--- config.mk ---
export PLATFORM = ihp-sg13g2
export DESIGN_NAME = load_store_unit
export DESIGN_NICKNAME = d
export VERILOG_FILES = /design/src/rtl/load_store_unit.sv
export SDC_FILE = /design/constraint.sdc
export NUM_CORES = 1
export LEC_CHECK = 0
export BUFFER_PORTS_ARGS = -buffer_cell sg13g2_buf_2
export CORE_AREA = 22 22 162 165
export DETAILED_ROUTE_END_ITERATION = 10
export DIE_AREA = 0 0 184 187
export PLACE_DENSITY_LB_ADDON = 0.15
export SLEW_MARGIN = 5
export SYNTH_ARGS = -nofsm -noshare
export SYNTH_HDL_FRONTEND = slang
export SYNTH_SLANG_ARGS = --single-unit
--- constraint.sdc ---
create_clock -name clock -period 2.2 [get_ports clock]
set_input_delay 0.33 -clock clock [delete_from_list [all_inputs] [get_ports clock]]
set_output_delay 0.33 -clock clock [all_outputs]
set_load 0.02 [all_outputs]
--- src/rtl/load_store_unit.sv ---
// Sub-word load/store controller: turns byte/half/word requests into word-wide
// memory accesses (read-modify-write for SB/SH), big-endian lane ordering.
module load_store_unit #(
   parameter bit          ALIGN_CHECK    = 1'b1,
   parameter logic [31:0] RESET_LOADDATA = 32'h0
) (
   input  logic        clock,
   input  logic        reset,
   input  logic        req,
   input  logic        isStore,
   input  logic [2:0]  funct,
   input  logic [31:0] address,
   input  logic [31:0] storeData,
   output logic        busy,
   output logic        done,
   output logic        error,
   output logic [31:0] loadData,
   output logic [31:0] memAddress,
   output logic [31:0] memWriteData,
   output logic        memRead,
   output logic        memWrite,
   input  logic [31:0] memReadData
);

   typedef enum logic [1:0] {IDLE, ACCESS, WAIT_DATA, RESP} state_t;

   state_t      state, nextState;
   logic        latStore;
   logic [2:0]  latFunct;
   logic [31:0] latAddr;
   logic [31:0] latData;
   logic        errFlag;

   logic        legalFunct, storeBad, misaligned, illegal;
   logic [4:0]  byteShift, halfShift;
   logic [7:0]  byteLane;
   logic [15:0] halfLane;
   logic [31:0] extended;
   logic [31:0] mergedWord;

   // Request legality is judged on the live inputs in the accept cycle.
   assign legalFunct = funct inside {3'b000, 3'b001, 3'b011, 3'b100, 3'b101};
   assign storeBad   = isStore && funct[2];
   assign misaligned = ALIGN_CHECK &&
                       ((funct[1:0] == 2'b01 && address[0]) ||
                        (funct == 3'b011 && address[1:0] != 2'b00));
   assign illegal    = !legalFunct || storeBad || misaligned;

   // Big-endian: byte offset 0 is the most significant lane.
   assign byteShift = {~latAddr[1:0], 3'b000};
   assign halfShift = {~latAddr[1], 4'b0000};
   assign byteLane  = 8'(memReadData >> byteShift);
   assign halfLane  = 16'(memReadData >> halfShift);

   always_comb begin
      extended = memReadData;
      case (latFunct)
         3'b000:  extended = {{24{byteLane[7]}}, byteLane};
         3'b100:  extended = {24'h0, byteLane};
         3'b001:  extended = {{16{halfLane[15]}}, halfLane};
         3'b101:  extended = {16'h0, halfLane};
         default: extended = memReadData;
      endcase
   end

   always_comb begin
      if (latFunct == 3'b001)
         mergedWord = (memReadData & ~(32'h0000FFFF << halfShift)) |
                      ({16'h0, latData[15:0]} << halfShift);
      else
         mergedWord = (memReadData & ~(32'h000000FF << byteShift)) |
                      ({24'h0, latData[7:0]} << byteShift);
   end

   // State register plus the request latch and registered load result.
   always_ff @(posedge clock) begin
      if (reset) begin
         state    <= IDLE;
         latStore <= 1'b0;
         latFunct <= 3'b000;
         latAddr  <= 32'h0;
         latData  <= 32'h0;
         errFlag  <= 1'b0;
         loadData <= RESET_LOADDATA;
      end else begin
         state <= nextState;
         if (state == IDLE && req) begin
            latStore <= isStore;
            latFunct <= funct;
            latAddr  <= address;
            latData  <= storeData;
            errFlag  <= illegal;
         end
         if (state == WAIT_DATA && !latStore)
            loadData <= extended;
      end
   end

   // Next state and memory strobes; reset kills any strobe immediately.
   always_comb begin
      nextState    = state;
      memRead      = 1'b0;
      memWrite     = 1'b0;
      memWriteData = latData;
      case (state)
         IDLE: begin
            if (req)
               nextState = illegal ? RESP : ACCESS;
         end
         ACCESS: begin
            if (latStore && latFunct == 3'b011) begin
               memWrite  = 1'b1;
               nextState = RESP;
            end else begin
               memRead   = 1'b1;
               nextState = WAIT_DATA;
            end
         end
         WAIT_DATA: begin
            if (latStore) begin
               memWrite     = 1'b1;
               memWriteData = mergedWord;
            end
            nextState = RESP;
         end
         RESP: nextState = IDLE;
         default: nextState = IDLE;
      endcase
      if (reset) begin
         memRead  = 1'b0;
         memWrite = 1'b0;
      end
   end

   assign busy       = (state != IDLE);
   assign done       = (state == RESP);
   assign error      = done && errFlag;
   assign memAddress = {latAddr[31:2], 2'b00};

endmodule

* Yosys cells after proc, flatten, opt, wreduce, memory -nomap -nowiden
Cells that the tools add are included.
** Cells by class
- Mux-type cells :: 15
- Equal/unequal tests :: 13
- Shifts and indexed selects :: 6
- Reductions and logical operators :: 18
- Bitwise gates (word level) :: 8
** Operators by type and width (number)
- case mux 32 bit (4 select lines) :: 1
- two-way mux 32 bit :: 3
- AND 32 bit :: 2
- inverter 32 bit :: 2
- bitwise OR 32 bit :: 2
- << shifter 16 x 5 -> 32 bit :: 1
- << shifter 16 x 5 -> 32 bit (first input constant) :: 1
- << shifter 8 x 5 -> 32 bit :: 1
- << shifter 8 x 5 -> 32 bit (first input constant) :: 1
- >> shifter 32 x 5 -> 16 bit :: 1
- >> shifter 32 x 5 -> 8 bit :: 1
- == test 3 bit (second input constant) :: 4
- case mux 2 bit (4 select lines) :: 1
- logical AND 1 bit :: 7
- two-way mux 1 bit :: 7
- == test 3 x 1 -> 1 bit (second input constant) :: 2
- == test 3 x 2 -> 1 bit (second input constant) :: 2
- zero test 3 bit :: 2
- nonzero test 5 bit :: 1
- == test 2 x 1 -> 1 bit (second input constant) :: 2
- == test 2 bit (second input constant) :: 2
- two-way mux 2 bit :: 2
- nonzero test 2 bit :: 2
- logical OR 1 bit :: 3
- 6 further kinds :: 7
** Storage, ports and cells
- Bits of input ports :: 103
- Logic and storage cells :: 67
- Output and inout port bits :: 101
- Flip-flop bits (word level) :: 103

* Logic depth before layout (Yosys ltp)
- Depth in word-level cells :: 8
- Depth in mapped cells :: 7

* Least setup slack after synthesis
No wires, ideal clock.
- Kind :: register to output
- Start point :: reg latFunct[0]
- End point :: out memWriteData[9]
- Arrival time :: 980 ps
- Slack :: 890 ps
- Required time :: 1870 ps
- Cell stages (with the launch flop) :: 7
- Cells stage by stage :: dfrbpq_1 -> buf_8 -> nor2b_2 -> and3_1 -> buf_4 -> nor2_1 -> a221oi_1
** Between the ends
- Longest elaborated chain between the ends :: 4
** RTL lines
- start: declaration :: line 29 : logic [2:0] latFunct;
- start signal: assignment :: line 89 : latFunct <= funct;
- == test 3 x 1 -> 1 bit :: line 67 : if (latFunct == 3'b001)
- two-way mux 32 bit :: line 67
- two-way mux 32 bit :: line 120 : if (latStore) begin
- two-way mux 32 bit :: line 105 : case (state)
- end: declaration :: line 19 : output logic [31:0] memWriteData,
No other way between the ends.

* Worst setup path in the final report
Same ends and word-level chain as after synthesis.

==> results.yml <==
run_status:
  status: "finished with violations"
  violations: "max-fanout violations"
setup_path:
  arrival_ns: 1.57
  cp_num_buf_inv: 2
  cp_top_family: "simple AND/OR/NAND/NOR gates"
  cp_slowest_stage_delay_ns: 0.26
  critPathMaxFanout: 8
  required_ns: 1.87
  endpoint_kind: "output pin"
  critPathKind: "flip-flop to output pin"
  path_cells: "buf_1 > nor2b_2 > and3_1 > nor2_1 > a221oi_1 > buf_2"
  cp-start-kind: "flip-flop"
  crit_slowest_cell: "and3_1"
timing:
  setup-violations-final: 0
  rsz0062_at_grt: "no"
  drv_fanout: 1
  worst_pin_slew_ns: 0.510
  setup_tns_ns: 0
  fin_crit_ns: 1.90
  fmax_mhz: 525
  worst_clock_skew_ns: 0.0156
  hold_violations: 0
  slew_headroom: 0.796
  finalCritPeriodShare: 0.865
  slew_viol_final: 0
power_and_ir_drop:
  peakVddDrop_v: 0.00936
  pwr-share-clk: 0.321
  p_comb_frac: 0.144
  cellPowerDensity_mw_per_mm2: 374
  sw_frac_of_total: 0.210
  power_leakage_uw: 0.419
  seq_power_share: 0.534
  p_sw_uw: 1090
  p_int_uw: 4110
worst_hold_path:
  hold_class: "primary input to flip-flop"
clock_network:
  htreeDepth: 4
  hold_buffers: 0
  cts_setup_buffers: 0
  root_buffer: "buf_8"
  numCtsBuffers: 17
  cts_sinks: 103
  cts_resized: 0
  clockBufferDepth: 2
  tritoncts: "built"
  path_clk_slew_ns: 0.03
  insertion_delay_ns: 0.31
logic_synthesis:
  synth.ff_latch_count: 103
  yosys_warnings: 1
  postSynthAreaPerCell_um2: 14.8
  syn_inst: 743
  synth-seq-area-share: 0.458
  syn_area_mm2: 0.0110
  ys_types: 31
global_route:
  grt_pass1_vias: 5963
  grt-ovfl-total: 0
  grt_usage: 0.109
  grt_pass1_wl_mm: 41.9
  grt_max_degree: 17
  antenna_found_initial: 0
flow_run:
  max_cap_viol_count: 0
drt:
  first_pass_iters: 4
  wl_per_cell_um: 26.7
  vias_per_cell: 5.51
  drtAntennaViolNets: 0
  routed_wl_mm: 28.0
  dr_total_vias: 5786
  drc_errors: 0
  drt_iter0_drc: 333
floorplanning:
  start_util: 0.564
  die_x_um: 184
  rows: 37
  well_tap_count: 0
  core_area_mm2: 0.0195
  die_h_um: 187
  die-area_mm2: 0.0344
  num_io_pins: 204
layout:
  antenna_cells: 0
  drive_gt1_frac: 0.222
  fin_cells: 1051
  layout_commonest_cell: "buf_2"
  area_growth_pct: 26.4
  final_cell_mix: "203 x buf_2, 165 x nand2_1, 103 x dfrbpq_1, 103 x tiehi, 88 x a21oi_1"
  fill_cells: 1019
  fin_nets: 1147
placed_design:
  dp_cells: 1025
  gp_congestion: 0.596
  portBuffers: 201
  dp_hpwl_mm: 23.4
-- sequential cells by signal, summed over array words and instances, names as in the netlist --
signal / cells
loadData: 32
state: 2
errFlag: 1
latAddr: 32
latFunct: 3
latData: 32
latStore: 1
-- cell usage after synthesis --
cell type	n	share of area
or2_1	5	0.0041
nor2_1	24	0.016
nor3_1	19	0.016
o21ai_1	25	0.021
and3_1	1	0.0012
buf_2	14	0.012
a21oi_1	88	0.073
mux2_2	1	0.0018
nor2b_1	9	0.0074
nand2_1	165	0.11
a21oi_2	5	0.0066
buf_4	12	0.016
a221oi_1	50	0.066
tielo	1	0.00066
a22oi_1	16	0.016
nand2b_2	1	0.0013
dfrbpq_1	103	0.46
nor4_1	1	0.00099
nor2b_2	2	0.0023
tiehi	1	0.00066
inv_2	1	0.00066
nand3_1	13	0.011
mux2_1	27	0.044
nor2_2	2	0.0020
buf_8	12	0.026
inv_1	68	0.034
and2_1	8	0.0066
buf_1	58	0.038
nand4_1	6	0.0059
nand2_2	1	0.00099
nand2b_1	4	0.0033
-- layout make-up --
type                            count  area, um^2  share of cell area
Multi-Input combinational cell    473        4570               0.328
Sequential cell                   103        5050               0.363
Clock inverter                      9        49.0             0.00352
Timing Repair Buffer              275        2360               0.170
Inverter                           69         377              0.0271
Tie cell                          105         762              0.0548
Clock buffer                       17         749              0.0539
-- metal layers --
layer / part of all wire / up-vias / wire, um / GRT usage
Metal4: 0.043 / 2 / 1200 / 0.00496
Metal5: 0.00036 / - / 10 / 0
Metal1: - / 3060 / - / -
Metal2: 0.50 / 2565 / 14000 / 0.268
Metal3: 0.46 / 159 / 12800 / 0.176
-- cell families (layout without fill, tap and decap cells) --
group,Yosys count,in the layout,synth area share
simple gates,261,261,0.187
compound gates,184,184,0.181
buf+inv,165,370,0.126
flops,103,103,0.458
mux,28,28,0.0463
other cells,2,105,0.00132
-- final timing paths --
path	startpoint	end	slack (ns)	depth (start not counted)
setup / recovery	latFunct[0]	memWriteData[9]	0.30	6
hold / removal	reset	errFlag	0.19	2
setup reg to reg	latAddr[1]	loadData[23]	0.58	8
hold reg to reg	latAddr[9]	latAddr[9]	0.30	2
-- power groups by stage --
stage,logic (uW),registers (uW),clock network (uW)
detailed placement,744,2810,0
CTS,749,2780,1690
finish,751,2780,1670
global placement,738,2800,0
global route,823,2790,1770
floorplan,470,2820,0
-- stage by stage --
stage / hold slack [ns] / power, uW / util / cell area [um^2] / setup WS, ns
global route: 0.163 / 5380 / 0.712 / 13900 / 0.175
finish: 0.195 / 5210 / 0.712 / 13900 / 0.296
CTS: 0.176 / 5220 / 0.712 / 13900 / 0.291
global placement: 0.286 / 3540 / 0.671 / 13100 / 0.636
detailed placement: 0.293 / 3550 / 0.671 / 13100 / 0.592
floorplan: 0.276 / 3290 / - / 11800 / 0.890
(Power assumes the default switching activity.)
